--- src/rtl/mips_pkg.sv ---
// rtl/mips_pkg.sv - shared opcode constants, fetch FSM state type and reset vector
package mips_pkg;

  localparam int unsigned ADDR_W_DEF   = 32;
  localparam logic [31:0] RESET_PC_DEF = 32'h0000_0000;

  localparam logic [5:0] OP_RTYPE = 6'b000000;
  localparam logic [5:0] OP_LW    = 6'b100011;
  localparam logic [5:0] OP_SW    = 6'b101011;
  localparam logic [5:0] OP_BEQ   = 6'b000100;
  localparam logic [5:0] OP_J     = 6'b000010;

  typedef enum logic {
    S_FETCH = 1'b0,
    S_HOLD  = 1'b1
  } fetch_state_t;

endpackage

--- src/rtl/next_pc_logic.sv ---
// rtl/next_pc_logic.sv - combinational sequential/jump/branch next-PC select
module next_pc_logic #(
  parameter int unsigned ADDR_W = 32
) (
  input  logic [ADDR_W-3:0] pcWord,
  input  logic [25:0]       instrLow,
  input  logic              Jump,
  input  logic              Branch,
  input  logic              Zero,
  output logic [ADDR_W-3:0] pcPlus4Word,
  output logic [ADDR_W-3:0] nextPCWord
);

  localparam int unsigned WORD_W = ADDR_W - 2;

  // Working in word units keeps every target aligned without masking.
  logic [WORD_W-1:0] br_off;

  assign pcPlus4Word = pcWord + WORD_W'(1);
  assign br_off      = {{(WORD_W-16){instrLow[15]}}, instrLow[15:0]};

  always_comb begin
    nextPCWord = pcPlus4Word;
    if (Jump) begin
      nextPCWord = {pcPlus4Word[WORD_W-1:26], instrLow};
    end else if (Branch && Zero) begin
      nextPCWord = pcPlus4Word + br_off;
    end
  end

endmodule

--- src/rtl/instr_fetch.sv ---
// rtl/instr_fetch.sv - fetch stage: PC ownership, imem request handshake, instruction hold
import mips_pkg::*;

module instr_fetch #(
  parameter int unsigned       ADDR_W   = ADDR_W_DEF,
  parameter logic [ADDR_W-1:0] RESET_PC = ADDR_W'(RESET_PC_DEF)
) (
  input  logic              clk,
  input  logic              reset,
  output logic              imemReq,
  output logic [ADDR_W-1:0] imemAddr,
  input  logic              imemAck,
  input  logic [31:0]       imemData,
  output logic              instrValid,
  input  logic              instrReady,
  output logic [31:0]       instr,
  output logic [5:0]        opCode,
  output logic [ADDR_W-1:0] pc,
  output logic [ADDR_W-1:0] pcPlus4,
  input  logic              Jump,
  input  logic              Branch,
  input  logic              Zero
);

  fetch_state_t      state_q, state_d;
  logic [ADDR_W-3:0] pc_q, pc_d;
  logic [31:0]       instr_q, instr_d;
  logic [ADDR_W-3:0] plus4_w, next_w;

  next_pc_logic #(.ADDR_W(ADDR_W)) u_next_pc (
    .pcWord      (pc_q),
    .instrLow    (instr_q[25:0]),
    .Jump        (Jump),
    .Branch      (Branch),
    .Zero        (Zero),
    .pcPlus4Word (plus4_w),
    .nextPCWord  (next_w)
  );

  // Request/valid are gated by reset so nothing leaks out during the reset cycle.
  always_comb begin
    state_d    = state_q;
    pc_d       = pc_q;
    instr_d    = instr_q;
    imemReq    = 1'b0;
    instrValid = 1'b0;
    case (state_q)
      S_FETCH: begin
        imemReq = !reset;
        if (imemAck) begin
          instr_d = imemData;
          state_d = S_HOLD;
        end
      end
      S_HOLD: begin
        instrValid = !reset;
        if (instrReady) begin
          pc_d    = next_w;
          state_d = S_FETCH;
        end
      end
      default: state_d = S_FETCH;
    endcase
  end

  always_ff @(posedge clk) begin
    if (reset) begin
      state_q <= S_FETCH;
      pc_q    <= RESET_PC[ADDR_W-1:2];
      instr_q <= '0;
    end else begin
      state_q <= state_d;
      pc_q    <= pc_d;
      instr_q <= instr_d;
    end
  end

  assign imemAddr = {pc_q, 2'b00};
  assign pc       = {pc_q, 2'b00};
  assign pcPlus4  = {plus4_w, 2'b00};
  assign instr    = instr_q;
  assign opCode   = instr_q[31:26];

endmodule

--- config.mk ---
export PLATFORM = asap7
export DESIGN_NAME = instr_fetch
export DESIGN_NICKNAME = d
export VERILOG_FILES = /design/src/rtl/mips_pkg.sv /design/src/rtl/next_pc_logic.sv /design/src/rtl/instr_fetch.sv
export SDC_FILE = /design/constraint.sdc
export NUM_CORES = 1
export LEC_CHECK = 0
export BUFFER_PORTS_ARGS = -buffer_cell BUFx2_ASAP7_75t_R
export CORE_UTILIZATION = 60
export CORNER = TC
export DETAILED_ROUTE_END_ITERATION = 12
export MAX_ROUTING_LAYER = M5
export PLACE_DENSITY = 0.89
export SLEW_MARGIN = 10
export SYNTH_ARGS = -nofsm -noshare
export SYNTH_HDL_FRONTEND = slang
export SYNTH_SLANG_ARGS = --single-unit
--- constraint.sdc ---
# times in ps, capacitances in fF
create_clock -name clk -period 1090 [get_ports clk]
set_input_delay 109 -clock clk [delete_from_list [all_inputs] [get_ports clk]]
set_output_delay 109 -clock clk [all_outputs]
set_load 2 [all_outputs]
==> flow_summary.json, run 1 <==
{
  "status": "finished, final reports clean",
  "cts-resized-gates": 0,
  "postLayoutCoreUtil": 0.6756,
  "diodes": 0,
  "synth_xor_xnor_area_share": 0.08964,
  "final_design_area_no_fill_um2": 105.1,
  "max_h_tree_level": 3,
  "detail_route.wl_per_cell_um": 2.274,
  "design_power_total_uw": 211.2,
  "timing.setup.tns_ps": 0,
  "postRouteWirelength_um": 2367,
  "min-delay-path-class": "reg -> reg",
  "static-leakage-power_nw": 103.0,
  "critPathCaptureType": "primary output",
  "crit_path_cell_trace": "OR4x1 > OR3x1 > OR3x1 > OR3x2 > OR4x1 > OR2x2 > XNOR2x2 > BUFx2",
  "number_of_cts_inserted_buffers": 9,
  "netlist-cell-type-count": 43,
  "postSynthRegisterBits": 63,
  "post_synth.cell_area_avg_um2": 0.1112,
  "critPathRequiredTime_ps": 981,
  "drtIter0Drc": 236,
  "top_level_ports": 175,
  "synth_simple_gate_area_share": 0.2899,
  "peak_vdd_ir_mv": 0.9381,
  "nFillCells": 837,
  "maxCapViolations": 0,
  "slew_headroom": 0.2878,
  "insertion_delay_ps": 66,
  "clk_transition_reported_paths_ps": 23,
  "core_region_area_um2": 155.6,
  "worst_hold_startpoint": "pc_q[21]",
  "startpoint_of_the_lowest_slack_register_to_register_path": "pc_q[0]",
  "drc_errors": 0,
  "post_synth_instance_area_um2": 95.15,
  "synth_largest_area_cell": "DFFHQNx1_ASAP7_75t_R",
  "post_route_cells_drive_above_1_share": 0.4394,
  "grt_use_total": 0.1731,
  "layout_common_cells": "BUFx2_ASAP7_75t_R, INVx1_ASAP7_75t_R, NAND2x1_ASAP7_75t_R, DFFHQNx1_ASAP7_75t_R, OR3x1_ASAP7_75t_R",
  "yosys_warnings": 1,
  "critical-path-max-stage-delay_ps": 124,
  "gp_routability_congestion": 0.6423,
  "power_density_nw_per_um2": 2009,
  "port-buffer-count": 168,
  "area.sequential_um2": 18.37,
  "vias_per_cell": 7.886,
  "syn2layout_area_growth_pct": 10.48,
  "compound_gate_portion_of_the_synthesized_area": 0.2950,
  "crit_path_start_kind": "flip-flop",
  "criticalPathCategory": "reg -> out",
  "post_detailed_route_count_of_antenna_violating_nets": 0,
  "finalWorstPathRequiredPeriod_ps": 693.6,
  "whs_ps": 58.14,
  "vias": 8209,
  "grt_start_max_net_pins": 46,
  "dp_hpwl_um": 1772,
  "layout_worst_path_cycle_share": 0.6363,
  "final_common_cell": "BUFx2_ASAP7_75t_R",
  "unrepaired_setup_endpoints_after_global_routing": "false",
  "clock.fmax_ghz": 1.442,
  "die_w_um": 14.59,
  "yosys.area.top_type_share": 0.1931,
  "cts_root_buf": "BUFx4_ASAP7_75t_R",
  "fp-row-count": 46,
  "synth_comb_area_leader": "compound AO/OA/AOI/OAI gates",
  "cp_slowest_cell": "OR4x1_ASAP7_75t_R",
  "cts.repair_timing.setup_buffer_count": 0,
  "first_pass_iters": 4,
  "clockBufferDepth": 2,
  "async_s_r_ff_share_synth": 0,
  "cts_hold_repair.buffers": 0,
  "tritoncts": "done",
  "cts.sinks": 63,
  "design.final.nets": 985,
  "vert_die_dim_um": 14.59,
  "area_share_of_fa_ha_maj_cells_after_synthesis": 0.005670,
  "slew_of_the_pin_with_the_lowest_slew_margin_ps": 227.9,
  "proportion_of_synthesized_chip_area_in_sequential_cells": 0.1931,
  "fin_skew_ps": 4.650,
  "gr-total-overflow": 0,
  "number_of_global_route_vias_before_repair": 7347,
  "path_max_fanout": 25,
  "post_dp_cell_area_um2": 102.8,
  "report.final.hold_viol_count": 0,
  "multi_input_area_um2": 64.72,
  "netlist_instances": 856,
  "finalMaxSlewViolations": 0,
  "setup_violations": 0,
  "dominantRegCellSynth": "DFFHQNx1_ASAP7_75t_R",
  "grt_first_pass_wirelength_um": 3638,
  "initial_core_utilization": 0.6115,
  "synth.area.top_cells": "DFFHQNx1_ASAP7_75t_R, XNOR2x2_ASAP7_75t_R, BUFx2_ASAP7_75t_R, OA211x2_ASAP7_75t_R, NAND2x1_ASAP7_75t_R",
  "cp.arrival_ps": 585,
  "startpoint": "pc_q[0]",
  "fp.dieArea_um2": 212.9
}
worst paths after layout:
check,endpoint,slack [ps],cells past startpoint
hold reg to reg,pc_q[21],58,1
setup reg to reg,pc_q[25],431,13
hold / removal,pc_q[21],58,1
setup / recovery,pcPlus4[30],396,8
area by class of cell:
type                    instances  area share
clock buffers                  14     0.02039
clock inverters                 2    0.001664
inverters                      97     0.04050
multi-input cells             596      0.6157
flip-flops and latches         63      0.1748
well taps                      92     0.02552
tie cells                       6    0.002497
repair buffers                171      0.1190
cells by family after synthesis:
kind of cell    Yosys count
compound gates          240
xor+xnor                 53
fa+ha+maj                 3
buf+inv                 196
flops                    63
other cells               1
simple gates            300
per-stage QoR:
step                      setup WS, ps  std cells
final                            396.4       1041
after detailed placement         444.1       1025
after global placement           456.9       1025
after CTS                        402.1       1041
after global routing             381.0       1041
after floorplan                  479.1        861
critical path, delay by kind of cell, from the launching register on:
family	cells	cell delay [ps]
XOR/XNOR	1	39
buffers and inverters	1	27
flip-flops	1	89
AND/OR/NAND/NOR	6	351
synthesized netlist by cell type (all sizes together), types with 6 or more instances:
cell type  number
AND2           42
AND3           38
AND4            7
AO21           57
AO221          12
AO32           15
AOI21          11
BUF            99
DFFHQN         63
INV            97
NAND2          67
NOR2           24
NOR3            6
OA21           45
OA211          52
OA31            6
OAI21          15
OR2            22
OR3            61
OR4            24
XNOR2          50
registers in the layout, indices dropped and copies added (netlist names):
| name | count |
|---|---|
| instr | 32 |
| state_q | 1 |
| pc_q | 30 |
power breakdown:
group | internal [mW] | switching, mW
clock network | 0.0395 | 0.0282
registers | 0.0734 | 0.00645
logic | 0.0301 | 0.0333
routing by layer:
| layer | up-vias | global-route usage | share of wire | wire length (um) |
|---|---|---|---|---|
| M3 | 715 | 0.2588 | 0.46 | 1095 |
| M7 | - | - | 0 | 0 |
| M6 | 0 | - | 0 | 0 |
| M5 | 0 | 0.04813 | 0.052 | 123 |
| M4 | 141 | 0.03720 | 0.13 | 309 |
| M2 | 4243 | 0.3050 | 0.35 | 839 |
| M1 | 3110 | - | - | - |
Note: power is estimated with default switching activity, not from simulation.
==> inputs of run 2 (changes only) <==
CORE_UTILIZATION = 51   (was 60)
PLACE_DENSITY = 0.81   (was 0.89)
clock period = 620 ps   (was 1090 ps; I/O delays follow)
==> flow_summary.json, run 2 (synthesized netlist as in run 1, its figures left out) <==
{
  "largest_register_ff_count": 32,
  "postRouteWirelength_um": 2414,
  "cts_root_buf": "BUFx4_ASAP7_75t_R",
  "path_max_fanout": 6,
  "nFillCells": 1019,
  "detail_route.wl_per_cell_um": 2.269,
  "power_density_nw_per_um2": 3530,
  "gp_routability_congestion": 0.6431,
  "finish.cell_count_without_fillers": 1064,
  "clock.fmax_ghz": 1.665,
  "crit_buf_inv": 1,
  "worst_r2r_path_depth": 16,
  "dp_hpwl_um": 1828,
  "gr-total-overflow": 0,
  "worst_hold_startpoint": "imemAck",
  "cts-resized-gates": 0,
  "fp.dieArea_um2": 245.2,
  "cts_hold_repair.buffers": 0,
  "finalWorstPathRequiredPeriod_ps": 600.6,
  "report.final.hold_viol_count": 0,
  "grt_use_total": 0.1512,
  "top_level_ports": 175,
  "rrSetupSlack_ps": 19,
  "tritoncts": "done",
  "initial_core_utilization": 0.5179,
  "vias": 8203,
  "min-delay-path-class": "in -> reg",
  "criticalPathCategory": "reg -> reg",
  "timing.rr.end": "pc_q[25]",
  "maxCapViolations": 0,
  "startpoint_of_the_lowest_slack_register_to_register_path": "pc_q[1]",
  "wl_m3_um": 1142,
  "crit_path_cell_trace": "XOR2x2 > INVx1 > FAx1 > FAx1 > OR3x1 > AND4x1 > OR3x1 > OR4x1 > NAND3x1 > AOI211x1 > OR5x1 > NAND2x1 > AND3x1 > OA21x2 > XNOR2x2 > AO32x1",
  "timing.setup.tns_ps": 0,
  "critPathCaptureType": "flip-flop",
  "die_w_um": 15.66,
  "core_region_area_um2": 183.7,
  "status": "finished, final reports clean",
  "post_detailed_route_count_of_antenna_violating_nets": 0,
  "layout_worst_path_cycle_share": 0.9687,
  "cp.arrival_ps": 661,
  "max_h_tree_level": 3,
  "port-buffer-count": 168,
  "grt_first_pass_wirelength_um": 3659,
  "number_of_global_route_vias_before_repair": 7340,
  "m4_wire_len_um": 258,
  "cp_slowest_cell": "DFFHQNx1_ASAP7_75t_R",
  "critPathRequiredTime_ps": 680,
  "insertion_delay_ps": 64,
  "unrepaired_setup_endpoints_after_global_routing": "false",
  "vias_per_cell": 7.710,
  "grt_start_max_net_pins": 65,
  "clockBufferDepth": 2,
  "hold_path_depth": 2,
  "fp-row-count": 50,
  "cts.sinks": 63,
  "slew_of_the_pin_with_the_lowest_slew_margin_ps": 188.1,
  "fin_skew_ps": 4.728,
  "post_route_cells_drive_above_1_share": 0.4481,
  "cts.repair_timing.setup_buffer_count": 0,
  "clk_transition_reported_paths_ps": 24,
  "holdPathEnd": "state_q",
  "critPathTopFamily": "simple AND/OR/NAND/NOR gates",
  "dp.cells": 1048,
  "design.final.nets": 1000,
  "slew_headroom": 0.4121,
  "number_of_cts_inserted_buffers": 9,
  "first_pass_iters": 4,
  "finalMaxSlewViolations": 0,
  "diodes": 0,
  "crit_path_start_kind": "flip-flop",
  "syn2layout_area_growth_pct": 12.21,
  "vert_die_dim_um": 15.66,
  "peak_vdd_ir_mv": 1.190,
  "static-leakage-power_nw": 106.0,
  "critical-path-max-stage-delay_ps": 58,
  "setup_violations": 0,
  "layout_common_cells": "BUFx2_ASAP7_75t_R, INVx1_ASAP7_75t_R, NAND2x1_ASAP7_75t_R, DFFHQNx1_ASAP7_75t_R, OR3x1_ASAP7_75t_R",
  "final_common_cell": "BUFx2_ASAP7_75t_R",
  "drtIter0Drc": 304,
  "drc_errors": 0,
  "m2_length_um": 883
}
==> run 2: cell count changes in the layout (fill, tap and decap cells not counted) <==
cell | before | now
INVx5_ASAP7_75t_R | 1 | 0
BUFx3_ASAP7_75t_R | 3 | 18
BUFx2_ASAP7_75t_R | 170 | 169
INVx3_ASAP7_75t_R | 1 | 2
BUFx10_ASAP7_75t_R | 1 | 2
==> run 2: worst max path at each step <==
stage | start | cells past startpoint | slack, ps | end
after floorplan | pc_q[0] | 17 | 9 | pc_q[25]
after global placement | pc_q[1] | 16 | 35 | pc_q[25]
after detailed placement | pc_q[1] | 16 | 26 | pc_q[25]
after CTS | pc_q[1] | 16 | 21 | pc_q[25]
after global routing | pc_q[1] | 16 | 3 | pc_q[25]
final | pc_q[1] | 16 | 19 | pc_q[25]
==> run 2: cell type report <==
type	count	area, um^2	share of cell area
clock buffers	14	2.274	0.02130
clock inverters	2	0.1458	0.001366
inverters	97	4.257	0.03987
tie cells	6	0.2624	0.002458
well taps	100	2.916	0.02731
flip-flops and latches	63	18.37	0.1721
repair buffers	186	13.82	0.1295
multi-input cells	596	64.72	0.6062
==> run 2: per-layer routing <==
layer,part of all wire,GRT usage
M6,0,-
M5,0.054,0.04285
M3,0.47,0.2250
M2,0.37,0.2739
M7,0,-
M4,0.11,0.02431
==> run 2: where the power goes <==
part,leakage [nW],total (mW),internal (mW),switching [mW]
clock,3.34,0.124,0.0743,0.0495
sequential,14.1,0.139,0.129,0.0103
combinational,88.6,0.114,0.0540,0.0596
==> run 2: per-stage QoR <==
stage | hold slack (ps) | setup slack [ps] | total power [mW] | instance area [um^2] | utilization
2_1_floorplan | 52.24 | 9.140 | 0.2359 | 95.37 | -
3_3_place_gp | 55.56 | 34.59 | 0.2566 | 104.3 | 0.5680
4_1_cts | 21.85 | 20.97 | 0.3772 | 106.8 | 0.5812
5_1_grt | 20.10 | 3.217 | 0.3870 | 106.8 | 0.5812
6_report | 23.98 | 19.41 | 0.3769 | 106.8 | 0.5812
3_5_place_dp | 55.83 | 26.23 | 0.2573 | 104.3 | 0.5680
==> inputs of run 3 (changes only) <==
PLACE_DENSITY = default   (was 0.81)
PLACE_DENSITY_LB_ADDON = 0.05   (was default)
==> flow_summary.json, run 3 (synthesized netlist as in run 1, its figures left out) <==
{
  "cts_root_buf": "BUFx4_ASAP7_75t_R",
  "fp.dieArea_um2": 245.2,
  "initial_core_utilization": 0.5179,
  "path_max_fanout": 5,
  "core_region_area_um2": 183.7,
  "number_of_cts_inserted_buffers": 9,
  "final_common_cell": "BUFx2_ASAP7_75t_R",
  "grt_start_max_net_pins": 46,
  "startpoint_of_the_lowest_slack_register_to_register_path": "pc_q[1]",
  "drtIter0Drc": 139,
  "peak_vdd_ir_mv": 1.722,
  "number_of_global_route_vias_before_repair": 7695,
  "slew_of_the_pin_with_the_lowest_slew_margin_ps": 191.4,
  "first_pass_iters": 4,
  "min-delay-path-class": "in -> reg",
  "largest_register_ff_count": 32,
  "cp.arrival_ps": 660,
  "worst_r2r_path_depth": 16,
  "vias_per_cell": 7.894,
  "power_frac_comb": 0.305,
  "worst_hold_startpoint": "imemAck",
  "timing.rr.end": "pc_q[25]",
  "postRouteWirelength_um": 2569,
  "dp.cells": 1047,
  "diodes": 0,
  "fin_skew_ps": 4.132,
  "switching_share": 0.3317,
  "power_density_nw_per_um2": 3514,
  "seq_power_share": 0.371,
  "finalMaxSlewViolations": 0,
  "clockBufferDepth": 2,
  "power.internal_uw": 251.4,
  "maxCapViolations": 0,
  "vias": 8423,
  "insertion_delay_ps": 65,
  "proportion_of_power_drawn_by_the_clock_network": 0.324,
  "slew_headroom": 0.4019,
  "top_level_ports": 175,
  "dp_hpwl_um": 1930,
  "drc_errors": 0,
  "fp-row-count": 50,
  "grt_first_pass_wirelength_um": 3918,
  "min_setup_slack_post_route_ps": 20.01,
  "post-place-ws_ps": 24.50,
  "setup_violations": 0,
  "port-buffer-count": 168,
  "post_route_cells_drive_above_1_share": 0.4498,
  "postLayoutCoreUtil": 0.5829,
  "cts-resized-gates": 0,
  "static-leakage-power_nw": 106.5,
  "clk_transition_reported_paths_ps": 25,
  "final_design_area_no_fill_um2": 107.1,
  "criticalPathCategory": "reg -> reg",
  "tritoncts": "done",
  "grt_use_total": 0.1613,
  "status": "finished, final reports clean",
  "cts.sinks": 63,
  "design_power_total_uw": 376.3,
  "layout_common_cells": "BUFx2_ASAP7_75t_R, INVx1_ASAP7_75t_R, NAND2x1_ASAP7_75t_R, DFFHQNx1_ASAP7_75t_R, OR3x1_ASAP7_75t_R",
  "die_w_um": 15.66,
  "rrSetupSlack_ps": 20,
  "finish.cell_count_without_fillers": 1067,
  "hold_path_depth": 2,
  "clock.fmax_ghz": 1.667,
  "design.final.nets": 1003,
  "gr-total-overflow": 0,
  "switchingPower_uw": 124.8,
  "post_dp_cell_area_um2": 104.3,
  "cts_hold_repair.buffers": 0,
  "layout_worst_path_cycle_share": 0.9677,
  "critPathRequiredTime_ps": 680,
  "max_h_tree_level": 3,
  "gp_routability_congestion": 0.6537,
  "finalWorstPathRequiredPeriod_ps": 600.0,
  "holdPathEnd": "state_q",
  "critPathCaptureType": "flip-flop",
  "report.final.hold_viol_count": 0,
  "crit_path_start_kind": "flip-flop",
  "syn2layout_area_growth_pct": 12.54,
  "post_detailed_route_count_of_antenna_violating_nets": 0,
  "cts.repair_timing.setup_buffer_count": 0,
  "detail_route.wl_per_cell_um": 2.408,
  "vert_die_dim_um": 15.66
}
[run 3: power groups by stage]
stage                     sequential, mW  combinational (mW)  clock (mW)
after global routing               0.140               0.119       0.126
after floorplan                    0.140              0.0961           0
after global placement             0.144               0.112           0
final                              0.139               0.115       0.122
after CTS                          0.139               0.114       0.122
after detailed placement           0.144               0.113           0
[run 3: final cells by class]
type / instances / area, um^2
Inverter: 97 / 4.257
Clock inverter: 4 / 0.3499
Tie cell: 6 / 0.2624
Multi-Input combinational cell: 596 / 64.72
Clock buffer: 12 / 1.997
Tap cell: 100 / 2.916
Fill cell: 1071 / 76.63
Sequential cell: 63 / 18.37
Timing Repair Buffer: 189 / 14.20
[run 3: critical path, cell delays in order, from the launching register on]
cell and delay (ps):
DFFHQNx1_ASAP7_75t_R 59, XOR2x2_ASAP7_75t_R 41, INVx1_ASAP7_75t_R 14, FAx1_ASAP7_75t_R 40, FAx1_ASAP7_75t_R 46, OR3x1_ASAP7_75t_R 38
AND4x1_ASAP7_75t_R 19, OR3x1_ASAP7_75t_R 33, OR4x1_ASAP7_75t_R 46, NAND3x1_ASAP7_75t_R 23, AOI211x1_ASAP7_75t_R 30, OR5x1_ASAP7_75t_R 52
NAND2x1_ASAP7_75t_R 32, AND3x1_ASAP7_75t_R 30, OA21x2_ASAP7_75t_R 23, XNOR2x2_ASAP7_75t_R 34, AO32x1_ASAP7_75t_R 31
[run 3: worst max-delay path by stage]
stage                 start  endpoint  slack, ps  cells past startpoint
global placement    pc_q[1]  pc_q[25]         35                     16
finish              pc_q[1]  pc_q[25]         20                     16
global route        pc_q[1]  pc_q[25]      -0.07                     16
detailed placement  pc_q[1]  pc_q[25]         24                     16
CTS                 pc_q[1]  pc_q[25]         17                     16
floorplan           pc_q[0]  pc_q[25]          9                     17
[run 3: routing by layer]
metal / track usage / vias to the layer above / wire length (um)
M1: - / 3145 / -
M2: 0.2913 / 4548 / 1010
M3: 0.2410 / 605 / 1200
M4: 0.03075 / 125 / 240
M5: 0.04051 / 0 / 118
M6: - / 0 / 0
M7: - / - / 0
[run 3: stage by stage]
step	hold slack, ps	setup TNS, ps
after detailed placement	54.72	0
after global placement	54.42	0
after CTS	20.36	0
after floorplan	52.24	0
final	22.11	0
after global routing	17.85	-0.07350
